<file path="config.mk">
export PLATFORM = ihp-sg13g2
export DESIGN_NAME = mips_hazard_ctrl
export DESIGN_NICKNAME = d
export VERILOG_FILES = /design/src/rtl/mips_hazard_ctrl.sv
export SDC_FILE = /design/constraint.sdc
export NUM_CORES = 1
export LEC_CHECK = 0
export BUFFER_PORTS_ARGS = -buffer_cell sg13g2_buf_1
export CORE_UTILIZATION = 36
export DETAILED_ROUTE_END_ITERATION = 6
export HOLD_SLACK_MARGIN = 0.12
export PLACE_DENSITY = 0.82
export SETUP_SLACK_MARGIN = 0.1
export SYNTH_ARGS = -nofsm -noshare
export SYNTH_HDL_FRONTEND = slang
export SYNTH_SLANG_ARGS = --single-unit
</file>
<file path="constraint.sdc">
create_clock -name clk -period 0.9 [get_ports clk]
set_input_delay 0.09 -clock clk [delete_from_list [all_inputs] [get_ports clk]]
set_output_delay 0.09 -clock clk [all_outputs]
set_load 0.02 [all_outputs]
</file>
<file path="src/rtl/mips_hazard_ctrl.sv">
// Pipeline sequencing controller for the mips_16b 5-stage core: load-use stalls, MEM-resolved branches, HALT drain.
// Performance counters are built only when HAZARD_PERF_EN is defined; otherwise they read as zero.
module mips_hazard_ctrl #(
    parameter int CNT_W             = 32,
    parameter int LOAD_STALL_CYCLES = 1,
    parameter int BR_PENALTY        = 3,
    parameter int DRAIN_CYCLES      = 4
) (
    input  logic             clk,
    input  logic             reset,
    input  logic             clk_en,
    input  logic             mem_r_ex,
    input  logic [4:0]       dest_reg_ex,
    input  logic [4:0]       source1_id,
    input  logic [4:0]       source2_id,
    input  logic             uses_rs_id,
    input  logic             uses_rt_id,
    input  logic             halt_id,
    input  logic             branch_taken_mem,
    input  logic             retire_valid,
    output logic             pc_we,
    output logic             ifid_we,
    output logic             ifid_flush,
    output logic             idex_flush,
    output logic             exmem_flush,
    output logic             pc_src_branch,
    output logic             halted,
    output logic [CNT_W-1:0] cycle_count,
    output logic [CNT_W-1:0] instr_count,
    output logic [CNT_W-1:0] load_stall_count,
    output logic [CNT_W-1:0] branch_stall_count
);

    typedef enum logic [1:0] {RUN, LSTALL, DRAIN, HALTED} state_t;

    // The lu / halt cycle itself is the first stall / drain cycle, so the counter loads N-2.
    localparam logic [1:0] LSTALL_LOAD = (LOAD_STALL_CYCLES > 1) ? 2'(LOAD_STALL_CYCLES - 2) : 2'd0;
    localparam logic [1:0] DRAIN_LOAD  = (DRAIN_CYCLES > 1) ? 2'(DRAIN_CYCLES - 2) : 2'd0;

    state_t     state;
    state_t     state_nx;
    logic [1:0] cnt;
    logic [1:0] cnt_nx;
    logic       lu;
    logic       br;
    logic       stall;

    always_comb begin
        lu = mem_r_ex && (dest_reg_ex != 5'd0) &&
             ((uses_rs_id && (source1_id == dest_reg_ex)) ||
              (uses_rt_id && (source2_id == dest_reg_ex)));
        br    = branch_taken_mem && (state != HALTED);
        stall = !br && (((state == RUN) && lu) || (state == LSTALL));
    end

    always_comb begin
        state_nx = state;
        cnt_nx   = cnt;
        case (state)
            RUN: begin
                if (br) begin
                    state_nx = RUN;
                    cnt_nx   = 2'd0;
                end else if (lu) begin
                    if (LOAD_STALL_CYCLES > 1) begin
                        state_nx = LSTALL;
                        cnt_nx   = LSTALL_LOAD;
                    end
                end else if (halt_id) begin
                    if (DRAIN_CYCLES == 1) begin
                        state_nx = HALTED;
                    end else begin
                        state_nx = DRAIN;
                        cnt_nx   = DRAIN_LOAD;
                    end
                end
            end
            LSTALL: begin
                if (br || (cnt == 2'd0)) begin
                    state_nx = RUN;
                    cnt_nx   = 2'd0;
                end else begin
                    cnt_nx = cnt - 2'd1;
                end
            end
            DRAIN: begin
                if (br) begin
                    state_nx = RUN;
                    cnt_nx   = 2'd0;
                end else if (cnt == 2'd0) begin
                    state_nx = HALTED;
                end else begin
                    cnt_nx = cnt - 2'd1;
                end
            end
            default: begin
                state_nx = HALTED;
            end
        endcase
    end

    always_ff @(posedge clk) begin
        if (reset) begin
            state <= RUN;
            cnt   <= 2'd0;
        end else if (clk_en) begin
            state <= state_nx;
            cnt   <= cnt_nx;
        end
    end

    // Control outputs act in the same cycle; reset dominates the freeze.
    always_comb begin
        pc_we         = 1'b1;
        ifid_we       = 1'b1;
        ifid_flush    = 1'b0;
        idex_flush    = 1'b0;
        exmem_flush   = 1'b0;
        pc_src_branch = 1'b0;
        halted        = (state == HALTED);
        if (reset) begin
            pc_we       = 1'b0;
            ifid_we     = 1'b0;
            ifid_flush  = 1'b1;
            idex_flush  = 1'b1;
            exmem_flush = 1'b1;
            halted      = 1'b0;
        end else if (!clk_en) begin
            pc_we   = 1'b0;
            ifid_we = 1'b0;
        end else if (state == HALTED) begin
            pc_we       = 1'b0;
            ifid_we     = 1'b0;
            ifid_flush  = 1'b1;
            idex_flush  = 1'b1;
            exmem_flush = 1'b1;
        end else if (br) begin
            pc_src_branch = 1'b1;
            ifid_flush    = 1'b1;
            idex_flush    = 1'b1;
            exmem_flush   = 1'b1;
        end else if (stall) begin
            pc_we      = 1'b0;
            ifid_we    = 1'b0;
            idex_flush = 1'b1;
        end else if ((state == DRAIN) || ((state == RUN) && halt_id)) begin
            pc_we      = 1'b0;
            ifid_flush = 1'b1;
        end
    end

`ifdef HAZARD_PERF_EN
    logic [CNT_W-1:0] cycle_q;
    logic [CNT_W-1:0] instr_q;
    logic [CNT_W-1:0] lstall_q;
    logic [CNT_W-1:0] bstall_q;

    always_ff @(posedge clk) begin
        if (reset) begin
            cycle_q  <= '0;
            instr_q  <= '0;
            lstall_q <= '0;
            bstall_q <= '0;
        end else if (clk_en) begin
            if (state != HALTED) cycle_q <= cycle_q + CNT_W'(1);
            if (retire_valid) instr_q <= instr_q + CNT_W'(1);
            if (stall) lstall_q <= lstall_q + CNT_W'(1);
            if (br) bstall_q <= bstall_q + CNT_W'(BR_PENALTY);
        end
    end

    assign cycle_count        = cycle_q;
    assign instr_count        = instr_q;
    assign load_stall_count   = lstall_q;
    assign branch_stall_count = bstall_q;
`else
    logic perf_unused;
    assign perf_unused        = retire_valid;
    assign cycle_count        = '0;
    assign instr_count        = '0;
    assign load_stall_count   = '0;
    assign branch_stall_count = '0;
`endif

endmodule

</file>
# --- Yosys cells after proc, flatten, opt, wreduce, memory -nomap -nowiden ---
# Cells that the tools add are included.
word_totals:
  register_bits: 4
  input_bits: 24
  output_inout_bits: 135
  elab_cells: 74
op_classes:
  add_sub_neg: 1
  n_eq_ne: 11
  muxes: 41
  reduce_logical: 19
op_table:
  columns: ["operator", "count"]
  rows:
  - ["2-to-1 mux 1 bit", 30]
  - ["2-to-1 mux 2 bit", 9]
  - ["inequality test 3 bit, second input constant", 4]
  - ["one-hot mux 2 bit (3 select lines)", 2]
  - ["== test 5 bit", 2]
  - ["AND reduction 5 bit", 2]
  - ["logical AND 1 bit", 8]
  - ["nonzero test 5 bit", 1]
  - ["== test 2 bit, second input constant", 2]
  - ["logical NOT 2 bit", 2]
  - ["logical OR 1 bit", 4]
  - ["nonzero test 3 bit", 1]
  - ["== test 2 x 1 -> 1 bit, second input constant", 1]
  - ["inequality test 2 x 1 -> 1 bit, second input constant", 1]
  - ["inequality test 2 bit, second input constant", 1]
  - ["subtractor 2 x 1 -> 2 bit, second input constant", 1]
  - ["logical NOT 1 bit", 1]

# --- Longest topological paths before layout ---
# Gate-level depths: netlist of the first run.
logic_depth:
  word_depth: 12
  mapped_depth: 6
  depth_no_buf: 6

# --- Worst setup path after synthesis of the first run ---
# No wires, ideal clock.
synth_path:
  kind: "in2out"
  startpoint: "input port dest_reg_ex[3]"
  endpoint: "output port pc_we"
  arrival_ns: 0.815
  t_required_ns: 0.810
  slack_ns: -0.005
  path_stages: 4
  n_path_buf: 0
  path_cell_list: "or4_1 -> o21ai_1 -> nor2_2 -> a221oi_1"
synth_via:
  elab_chain_len: 12
  elab_cells_between_ends: 16
  classes_between: "eq/ne (2); mux (5); reduce/logical (9)"
synth_lines:
  columns: ["element", "line", "text"]
  rows:
  - ["start, declared", "13", "input logic [4:0] dest_reg_ex,"]
  - ["== test 5 bit (on tied branches)", "50, 51", null]
  - ["logical AND 1 bit (on tied branches)", "50, 51", null]
  - ["logical OR 1 bit", "50", "((uses_rs_id && (source1_id == dest_reg_ex)) ||"]
  - ["logical AND 1 bit (*)", "49", "lu = mem_r_ex && (dest_reg_ex != 5'd0) &&"]
  - ["logical AND 1 bit (*)", "53", "stall = !br && (((state == RUN) && lu) || (state == LSTALL));"]
  - ["logical OR 1 bit (*)", "53", null]
  - ["logical AND 1 bit (*)", "53", null]
  - ["2-to-1 mux 1 bit (*)", "142", "end else if (stall) begin"]
  - ["2-to-1 mux 1 bit (*)", "137", "end else if (br) begin"]
  - ["2-to-1 mux 1 bit (*)", "131", "end else if (state == HALTED) begin"]
  - ["2-to-1 mux 1 bit (*)", "128", "end else if (!clk_en) begin"]
  - ["2-to-1 mux 1 bit (*)", "121", "if (reset) begin"]
  - ["end, declared", "21", "output logic pc_we,"]
# Mark *: on every way between the ends. The rest lies on a longest branch, timed or not.

# --- Worst setup path in the final report of the first run ---
layout_path:
  startpoint: "input port dest_reg_ex[4]"
  endpoint: "output port pc_we"
# The elaborated chain is that of the path after synthesis.

==> flow_summary.json, run 1 <==
{
  "cell_internal_power_uw": 482,
  "reg2reg_setup_slack_ns": -0.01,
  "drt-pass1-iter-count": 4,
  "critPathSlowestCell": "nor4_2",
  "number_of_top_level_design_ports": 159,
  "hp-class": "in -> reg",
  "power.share.sequential": 0.290,
  "layout.nets": 296,
  "sw_share": 0.448,
  "dr_wl_cell_um": 21.1,
  "num_rows": 19,
  "route.detailed.drc": 0,
  "clkPwrFrac": 0.192,
  "synth.distinct_cells": 25,
  "synth-seq-cells": 4,
  "num_tap_cells": 0,
  "final_cell_mix": "128 x tielo, 36 x buf_1, 9 x o21ai_1, 9 x buf_2, 8 x xor2_1",
  "grt_overall_usage": 0.0610,
  "maxSlewHeadroom": 0.930,
  "hp-start": "halt_id",
  "grt_start_max_net_pins": 9,
  "clkSinkCount": 4,
  "cap_violations": 0,
  "yosysSeqAreaShare": 0.100,
  "io_buffers": 29,
  "post-dp-hpwl_um": 5050,
  "synth.cell_area_mm2": 0.00196,
  "rr_startpoint": "state[1]$_SDFFE_PP0P_",
  "tritoncts": "done",
  "cts.reportedPaths.clkPinSlew_ns": 0.03,
  "switchingPower_uw": 392,
  "first_global_vias": 1006,
  "period_minus_slack_ns": 0.975,
  "final_critical_path_setup_slack_ns": -0.0749,
  "grt.overflow.total": 0,
  "worst_pin_slew_ns": 0.175,
  "post_synth_main_area_contributors": "buf_1 48%, dfrbpq_1 10%, xor2_1 5.9%",
  "worstPathArrival_ns": 0.88,
  "detail_route.wirelength_um": 5710,
  "grt_setup_unrepaired": "true",
  "stdcell_count": 270,
  "number_of_h_tree_levels": 1,
  "pre_cts_slack_ns": -0.129,
  "gp_congestion": 0.603,
  "status": "finished, violations left",
  "synth_area_leader_cell": "buf_1",
  "timing.setup.tns_ns": -0.308,
  "final_layout_size_suffix_gt1_frac": 0.126,
  "worst_hold_path.num_cells": 3,
  "slew_viol_final": 0,
  "grt_antenna_before_repair": 0,
  "max_clock_buf_depth": 2,
  "final_min_period_over_clock_period": 1.08,
  "vias": 950,
  "later_pin_clock_latency_in_the_skew_report_ns": 0.15,
  "syn2layout_area_growth_pct": 31.7,
  "worst_hold_path.endpoint": "state[1]$_SDFFE_PP0P_",
  "achievable-frequency_mhz": 1030,
  "pwr-share-comb": 0.518,
  "startpoint_to_endpoint_class_of_the_critical_path": "in -> out",
  "core-area_mm2": 0.00527,
  "power_density_mw_per_mm2": 339,
  "diodes": 0,
  "yosys_warnings": 1,
  "die_span_x_um": 109,
  "drv_fanout": 0,
  "postSynthCellCount": 215,
  "die_extent_in_y_um": 109,
  "placedCellCount": 259,
  "n_fill_cell": 326,
  "first_pass_grt_wire_length_um": 7940,
  "syn-mean-instance-area_um2": 9.10,
  "violated_checks": "setup timing",
  "worst_ir_drop_vdd_v": 0.00224,
  "final_common_cell": "tielo",
  "required_ns": 0.81,
  "cts_root_buf": "buf_4",
  "antenna_violating_nets_post_route": 0,
  "via_per_inst": 3.52,
  "die_area_mm2": 0.0118,
  "static-leakage-power_uw": 0.178,
  "post-synth-top-area-fraction": 0.479,
  "crit_path_end_kind": "output port",
  "worst_clock_skew_ns": 0.000322,
  "start_util": 0.371,
  "timing.critical_path.cells": "buf_16 > xor2_1 > nor4_2 > a22oi_1 > nor2_2 > a221oi_1 > buf_2",
  "timing.rr.end": "cnt[1]$_SDFFE_PP0P_",
  "numCtsBuffers": 3,
  "detailedRoute.firstIterationViolations": 26,
  "critical_path_peak_fanout": 4,
  "max_stage_delay_ns": 0.14,
  "worst-r2r-cell-count": 6,
  "worstSetupStartpointType": "primary input",
  "hold_violations": 0,
  "final-setup-viol-count": 5
}
area by class of cell:
| cell class | count | area, um^2 | area share |
|---|---|---|---|
| timing repair buffer | 53 | 544 | 0.211 |
| inverter | 5 | 30.8 | 0.0120 |
| clock buffer | 3 | 43.5 | 0.0169 |
| tie | 132 | 958 | 0.372 |
| sequential | 4 | 200 | 0.0775 |
| multi-input combinational | 73 | 800 | 0.311 |
cells by family (layout without fill, tap and decap cells):
| group | Yosys count | in the layout | share of synthesized area |
|---|---|---|---|
| AND/OR/NAND/NOR | 40 | 40 | 0.192 |
| XOR/XNOR | 11 | 11 | 0.0816 |
| AO/OA/AOI/OAI | 22 | 22 | 0.117 |
| flip-flops | 4 | 4 | 0.100 |
| other | 2 | 132 | 0.00742 |
| buffers and inverters | 136 | 61 | 0.502 |
Yosys cell counts:
| cell | count |
|---|---|
| a21o_1 | 1 |
| a21oi_1 | 4 |
| a221oi_1 | 3 |
| a22oi_1 | 5 |
| and2_1 | 2 |
| buf_1 | 129 |
| buf_2 | 2 |
| dfrbpq_1 | 4 |
| inv_1 | 5 |
| nand2_1 | 9 |
| nand2b_1 | 5 |
| nand3_1 | 3 |
| nand3b_1 | 2 |
| nor2_1 | 8 |
| nor2_2 | 1 |
| nor2b_1 | 3 |
| nor3_1 | 2 |
| nor4_1 | 2 |
| nor4_2 | 2 |
| o21ai_1 | 9 |
| or4_1 | 1 |
| tiehi | 1 |
| tielo | 1 |
| xnor2_1 | 3 |
| xor2_1 | 8 |
sequential cells by signal, summed over array words and instances, names as in the netlist:
register / cells
state: 2
cnt: 2
what timing repair did:
| item | CTS | global route |
|---|---|---|
| hold buffers | 0 | 0 |
| setup buffers | 5 | 3 |
| pin swaps | 11 | 10 |
| endpoints found under the setup margin | 10 | 10 |
| hold endpoints to repair | 0 | 0 |
| gates resized for setup | 23 | 6 |
per-stage QoR:
stage / utilization / power [uW] / instance area (um^2) / hold slack, ns
2_1_floorplan: - / 669 / 2910 / 0.146
3_3_place_gp: 0.436 / 627 / 2300 / 0.350
3_5_place_dp: 0.436 / 629 / 2300 / 0.349
4_1_cts: 0.480 / 840 / 2530 / 0.186
5_1_grt: 0.488 / 931 / 2580 / 0.229
6_report: 0.488 / 874 / 2580 / 0.207
worst max-delay path: cells and delay by family:
family / cells / cell delay [ns]
AO/OA/AOI/OAI: 2 / 0.24
XOR/XNOR: 1 / 0.10
AND/OR/NAND/NOR: 2 / 0.27
buffers and inverters: 2 / 0.18
worst max path at each step:
stage	startpoint	endpoint	slack (ns)	cells after the start
after floorplan	dest_reg_ex[3]	pc_we	0.009	4
after global placement	dest_reg_ex[3]	pc_we	-0.11	7
after detailed placement	dest_reg_ex[1]	pc_we	-0.13	7
after CTS	dest_reg_ex[4]	pc_we	-0.07	6
after global routing	dest_reg_ex[4]	cnt[1]$_SDFFE_PP0P_	-0.18	10
final	dest_reg_ex[4]	pc_we	-0.07	7
metal layers:
layer | routed length (um) | vias up | share of wire | global-route usage
Metal2 | 3330 | 389 | 0.58 | 0.162
Metal1 | - | 540 | - | -
Metal3 | 2330 | 21 | 0.41 | 0.0901
Metal4 | 50 | 0 | 0.0088 | 0.00162
Metal5 | 0 | - | 0 | 0
power groups by stage:
stage	Combinational [uW]	Sequential [uW]	Clock (uW)
after floorplan	416	253	0
after global placement	372	255	0
after detailed placement	375	254	0
after CTS	414	253	174
after global routing	488	254	190
final	453	253	168
No activity file was read; power rests on OpenSTA's default activity.
==> run 2, diff against run 1 <==
--- a/config.mk
+++ b/config.mk
@@ -6,7 +6,9 @@
 export NUM_CORES = 1
 export LEC_CHECK = 0
 export BUFFER_PORTS_ARGS = -buffer_cell sg13g2_buf_1
+export CAP_MARGIN = 5
 export CORE_UTILIZATION = 36
+export CTS_BUF_LIST = sg13g2_buf_4 sg13g2_buf_8
 export DETAILED_ROUTE_END_ITERATION = 6
 export HOLD_SLACK_MARGIN = 0.12
 export PLACE_DENSITY = 0.82
==> constraint.sdc (replaced) <==
create_clock -name clk -period 0.9 [get_ports clk]
set_input_delay 0.045 -clock clk [delete_from_list [all_inputs] [get_ports clk]]
set_output_delay 0.045 -clock clk [all_outputs]
set_load 0.02 [all_outputs]
==> run 2 against run 1 <==
Net effect:
- the flow still finishes with violations (setup timing)
- cell area increased by 3.3%
- worst setup slack improved by 0.044 ns
- total power increased by 1.9%
- critical path type is now reg -> out
- sequential power about the same
- combinational power increased by 3%
- clock-buffer cell count unchanged
==> flow_summary.json, run 2 (synthesis gave the netlist of run 1 again) <==
{
  "status": "finished, violations left",
  "violated_checks": "setup timing",
  "via_per_inst": 3.53,
  "num_tap_cells": 0,
  "diodes": 0,
  "dr_wl_cell_um": 22.1,
  "syn2layout_area_growth_pct": 36.1,
  "num_rows": 19,
  "globalRoute.busiestLayer": "Metal2",
  "slew_viol_final": 0,
  "max_stage_delay_ns": 0.21,
  "start_util": 0.371,
  "final_min_period_over_clock_period": 1.03,
  "number_of_h_tree_levels": 1,
  "worst_hold_path.endpoint": "state[1]$_SDFFE_PP0P_",
  "worst_pin_slew_ns": 0.166,
  "maxSlewHeadroom": 0.934,
  "final-setup-viol-count": 3,
  "cap_violations": 0,
  "later_pin_clock_latency_in_the_skew_report_ns": 0.15,
  "worstPathArrival_ns": 0.89,
  "core-area_mm2": 0.00527,
  "reg.largest.list": "cnt (2), state (2)",
  "timing.critical_path.cells": "buf_8 > inv_1 > nand2_2 > a221oi_1 > buf_2",
  "static-leakage-power_uw": 0.175,
  "period_minus_slack_ns": 0.930,
  "number_of_top_level_design_ports": 159,
  "drt-pass1-iter-count": 4,
  "startpoint_to_endpoint_class_of_the_critical_path": "reg -> out",
  "worst_ir_drop_vdd_v": 0.00181,
  "grt_overall_usage": 0.0627,
  "timing.rr.end": "cnt[1]$_SDFFE_PP0P_",
  "die_area_mm2": 0.0118,
  "die_span_x_um": 109,
  "io_buffers": 29,
  "placedCellCount": 257,
  "final_cell_mix": "128 x tielo, 32 x buf_1, 10 x buf_2",
  "wl_metal3_um": 2380,
  "grt_setup_unrepaired": "true",
  "worst_clock_skew_ns": 0.000635,
  "numCtsBuffers": 3,
  "grt_start_max_net_pins": 8,
  "wl_metal4_um": 57,
  "drv_fanout": 0,
  "first_pass_grt_wire_length_um": 8070,
  "grt_antenna_before_repair": 0,
  "hp-class": "in -> reg",
  "tritoncts": "done",
  "power_density_mw_per_mm2": 334,
  "critical_path_depth": 5,
  "detailed_place.area_mm2": 0.00228,
  "grt_use_metal2": 0.166,
  "worst_hold_path.num_cells": 3,
  "detail_route.wirelength_um": 5930,
  "cts.reportedPaths.clkPinSlew_ns": 0.03,
  "antenna_violating_nets_post_route": 0,
  "max_clock_buf_depth": 2,
  "metal2Wirelength_um": 3500,
  "cts_hold_repair.buffers": 0,
  "gp_congestion": 0.605,
  "achievable-frequency_mhz": 1070,
  "rr_startpoint": "state[1]$_SDFFE_PP0P_",
  "worst-r2r-cell-count": 7,
  "vias": 945,
  "reg2reg_setup_slack_ns": -0.01,
  "first_global_vias": 1000,
  "cts_root_buf": "buf_4",
  "final_layout_size_suffix_gt1_frac": 0.157,
  "layout.nets": 294,
  "final_critical_path_setup_slack_ns": -0.0305,
  "route.detailed.drc": 0,
  "grt.overflow.total": 0,
  "fin_util": 0.505,
  "final_common_cell": "tielo",
  "hp-start": "halt_id",
  "metal4_usage": 0,
  "required_ns": 0.85,
  "hold_violations": 0,
  "detailedRoute.firstIterationViolations": 24,
  "crit_path_end_kind": "output port",
  "stdcell_count": 268,
  "critPathSlowestCell": "dfrbpq_2",
  "clkSinkCount": 4,
  "worstSetupStartpointType": "register",
  "critical-path-top-delay-family": "buffers and inverters",
  "finalPower_uw": 890,
  "design_area_mm2": 0.00266,
  "critical_path_peak_fanout": 5,
  "critPathBufInv": 3,
  "die_extent_in_y_um": 109,
  "grt_use_metal3": 0.0946,
  "post-dp-hpwl_um": 5120
}
[run 2: changes by cell type in the layout (fill, tap and decap cells not counted), sizes merged]
cell / previous run / this run
buf: 56 / 54
[run 2: worst max-delay path by stage]
stage / start / to / slack, ns
after floorplan: dest_reg_ex[3] / pc_we / 0.1
after global placement: dest_reg_ex[4] / pc_we / -0.04
after detailed placement: dest_reg_ex[4] / pc_we / -0.06
after CTS: dest_reg_ex[0] / pc_we / -0.02
after global routing: dest_reg_ex[3] / ifid_we / -0.11
final: state[1]$_SDFFE_PP0P_ / ifid_we / -0.03
[run 2: timing repair]
| action | in CTS | in global routing |
|---|---|---|
| pin swaps | 14 | 18 |
| endpoints found under the hold margin | 0 | 0 |
| setup buffers | 0 | 8 |
| endpoints found under the setup margin | 8 | 9 |
| gates resized for setup | 25 | 20 |
[run 2: tightest hold or removal path, stage by stage]
cell and delay [ns]:
buf_1 0.11, nand3_1 0.06, o21ai_1 0.06
[run 2: routing by layer]
layer,vias to the layer above,part of all wire
Metal5,-,0
Metal4,0,0.0096
Metal3,16,0.40
Metal2,390,0.59
Metal1,539,-
[run 2: power by group]
part,switching [uW],internal [uW]
clock,46.5,121
combinational,344,122
sequential,5.97,250
total,397,493
[run 2: per-stage QoR]
step | setup TNS (ns) | hold slack [ns] | worst slack (ns)
final | -0.0378 | 0.168 | -0.0305
after CTS | -0.0308 | 0.155 | -0.0175
after detailed placement | -0.294 | 0.306 | -0.0604
after global placement | -0.166 | 0.297 | -0.0381
after global routing | -0.370 | 0.196 | -0.106
after floorplan | 0 | 0.101 | 0.0966
[run 2: layout make-up]
| type | instances | area, um^2 |
|---|---|---|
| timing repair buffer | 51 | 601 |
| inverter | 5 | 30.8 |
| clock buffer | 3 | 43.5 |
| tie | 132 | 958 |
| sequential | 4 | 200 |
| multi-input combinational | 73 | 829 |
| fill | 328 | 2610 |
==> run 3, diff against run 2 <==
--- a/config.mk
+++ b/config.mk
@@ -7,11 +7,11 @@
 export LEC_CHECK = 0
 export BUFFER_PORTS_ARGS = -buffer_cell sg13g2_buf_1
 export CAP_MARGIN = 5
-export CORE_UTILIZATION = 36
+export CORE_UTILIZATION = 33
 export CTS_BUF_LIST = sg13g2_buf_4 sg13g2_buf_8
 export DETAILED_ROUTE_END_ITERATION = 6
 export HOLD_SLACK_MARGIN = 0.12
-export PLACE_DENSITY = 0.82
+export PLACE_DENSITY = 0.79
 export SETUP_SLACK_MARGIN = 0.1
 export SYNTH_ARGS = -nofsm -noshare
 export SYNTH_HDL_FRONTEND = slang
==> constraint.sdc (replaced) <==
create_clock -name clk -period 0.85 [get_ports clk]
set_input_delay 0.0425 -clock clk [delete_from_list [all_inputs] [get_ports clk]]
set_output_delay 0.0425 -clock clk [all_outputs]
set_load 0.02 [all_outputs]
==> run 3 against run 2 <==
Net effect:
- the flow still finishes with violations (setup timing)
- worst setup slack got worse by 0.025 ns
- clock skew hardly changed
- combinational power grew 3%
- clock-buffer cell count is the same
- critical endpoint is now ifid_flush
- sequential power increased by 5%
- cell count increased by 0.75%
- die area increased by 6.1%
==> flow_summary.json, run 3 (synthesis gave the netlist of run 1 again) <==
{
  "status": "finished, violations left",
  "violated_checks": "setup timing",
  "io_buffers": 29,
  "diodes": 0,
  "cap_violations": 0,
  "hold_slack_ns": 0.148,
  "cts.reportedPaths.clkPinSlew_ns": 0.03,
  "drt-pass1-iter-count": 4,
  "grt.overflow.total": 0,
  "first_global_vias": 1101,
  "grt_setup_unrepaired": "true",
  "final_common_cell": "tielo",
  "power_density_mw_per_mm2": 365,
  "reg.largest.list": "cnt (2), state (2)",
  "detail_route.wirelength_um": 6040,
  "numCtsBuffers": 3,
  "detailedRoute.firstIterationViolations": 46,
  "startpoint_to_endpoint_class_of_the_critical_path": "reg -> out",
  "final_layout_size_suffix_gt1_frac": 0.144,
  "fin_util": 0.470,
  "final-setup-viol-count": 5,
  "number_of_h_tree_levels": 1,
  "n_fill_cell": 359,
  "design_area_mm2": 0.00258,
  "grt_start_max_net_pins": 8,
  "period_minus_slack_ns": 0.905,
  "core-area_mm2": 0.00548,
  "via_per_inst": 3.69,
  "worstSetupStartpointType": "register",
  "maxSlewHeadroom": 0.929,
  "clkSinkCount": 4,
  "drv_fanout": 0,
  "crit_path_end_kind": "output port",
  "die_span_x_um": 112,
  "final_min_period_over_clock_period": 1.06,
  "worst_pin_slew_ns": 0.178,
  "static-leakage-power_uw": 0.187,
  "layout.area.seq_um2": 200,
  "final_cell_mix": "128 x tielo, 32 x buf_1, 14 x buf_2",
  "post-dp-hpwl_um": 5380,
  "die_area_mm2": 0.0125,
  "worstPathArrival_ns": 0.86,
  "cts_root_buf": "buf_4",
  "dr_wl_cell_um": 22.4,
  "layout.nets": 295,
  "detailed_place.area_mm2": 0.00228,
  "num_rows": 19,
  "gp_congestion": 0.605,
  "tritoncts": "done",
  "worst_clock_skew_ns": 0.000401,
  "hold_violations": 0,
  "critical_path_peak_fanout": 7,
  "timing.setup.tns_ns": -0.196,
  "grt_antenna_before_repair": 0,
  "die_extent_in_y_um": 112,
  "start_util": 0.357,
  "route.detailed.drc": 0,
  "first_pass_grt_wire_length_um": 8280,
  "required_ns": 0.81,
  "grt_overall_usage": 0.0604,
  "achievable-frequency_mhz": 1100,
  "number_of_top_level_design_ports": 159,
  "final_critical_path_setup_slack_ns": -0.0550,
  "vias": 996,
  "syn2layout_area_growth_pct": 31.8,
  "slew_viol_final": 0,
  "finalPower_uw": 942,
  "max_clock_buf_depth": 2,
  "antenna_violating_nets_post_route": 0,
  "num_tap_cells": 0,
  "later_pin_clock_latency_in_the_skew_report_ns": 0.16,
  "multiInputGateArea_um2": 815,
  "worst_ir_drop_vdd_v": 0.00509,
  "hp-class": "in -> reg"
}
==> run 3: routing by layer <==
layer,track usage,wire [um],vias to the layer above
Metal3,0.0957,2700,22
Metal1,-,-,540
Metal4,0,62,0
Metal5,0,0,-
Metal2,0.153,3280,434
==> run 3: worst paths after layout <==
check / start / endpoint / slack, ns / depth (start not counted)
worst max register to register: state[1]$_SDFFE_PP0P_ / cnt[1]$_SDFFE_PP0P_ / -0.03 / 5
worst min-delay path: reset / state[1]$_SDFFE_PP0P_ / 0.15 / 4
worst min register to register: state[1]$_SDFFE_PP0P_ / state[1]$_SDFFE_PP0P_ / 0.42 / 3
worst max-delay path: state[1]$_SDFFE_PP0P_ / ifid_flush / -0.06 / 6
==> run 3: cell type report <==
| cell class | instances | area share |
|---|---|---|
| multi-input combinational | 73 | 0.316 |
| inverter | 5 | 0.0120 |
| clock inverter | 1 | 0.00211 |
| clock buffer | 3 | 0.0169 |
| timing repair buffer | 52 | 0.204 |
| tie | 132 | 0.372 |
| sequential | 4 | 0.0774 |
==> run 3: where the power goes <==
part	switching, uW	total (uW)	internal (uW)
registers	6.09	270	264
clock network	58.7	191	132
logic	364	481	117
==> run 3: stage by stage <==
step / worst slack (ns) / instances
finish: -0.0550 / 270
global placement: -0.0888 / 258
global route: -0.128 / 270
floorplan: 0.0541 / 345
detailed placement: -0.130 / 258
CTS: -0.0439 / 268
==> run 3: critical path: stages, from the launching register on <==
cell	delay [ns]
dfrbpq_2	0.23
nand2_2	0.07
nand2_2	0.05
a21oi_2	0.07
buf_1	0.08
a22oi_1	0.08
buf_2	0.12
==> run 3: what timing repair did <==
action	CTS	global route
hold buffers	1	0
pin swaps	17	10
resized for setup	27	8
cloned	0	0
endpoints found under the hold margin	1	0
setup buffers	5	2
endpoints found under the setup margin	11	11
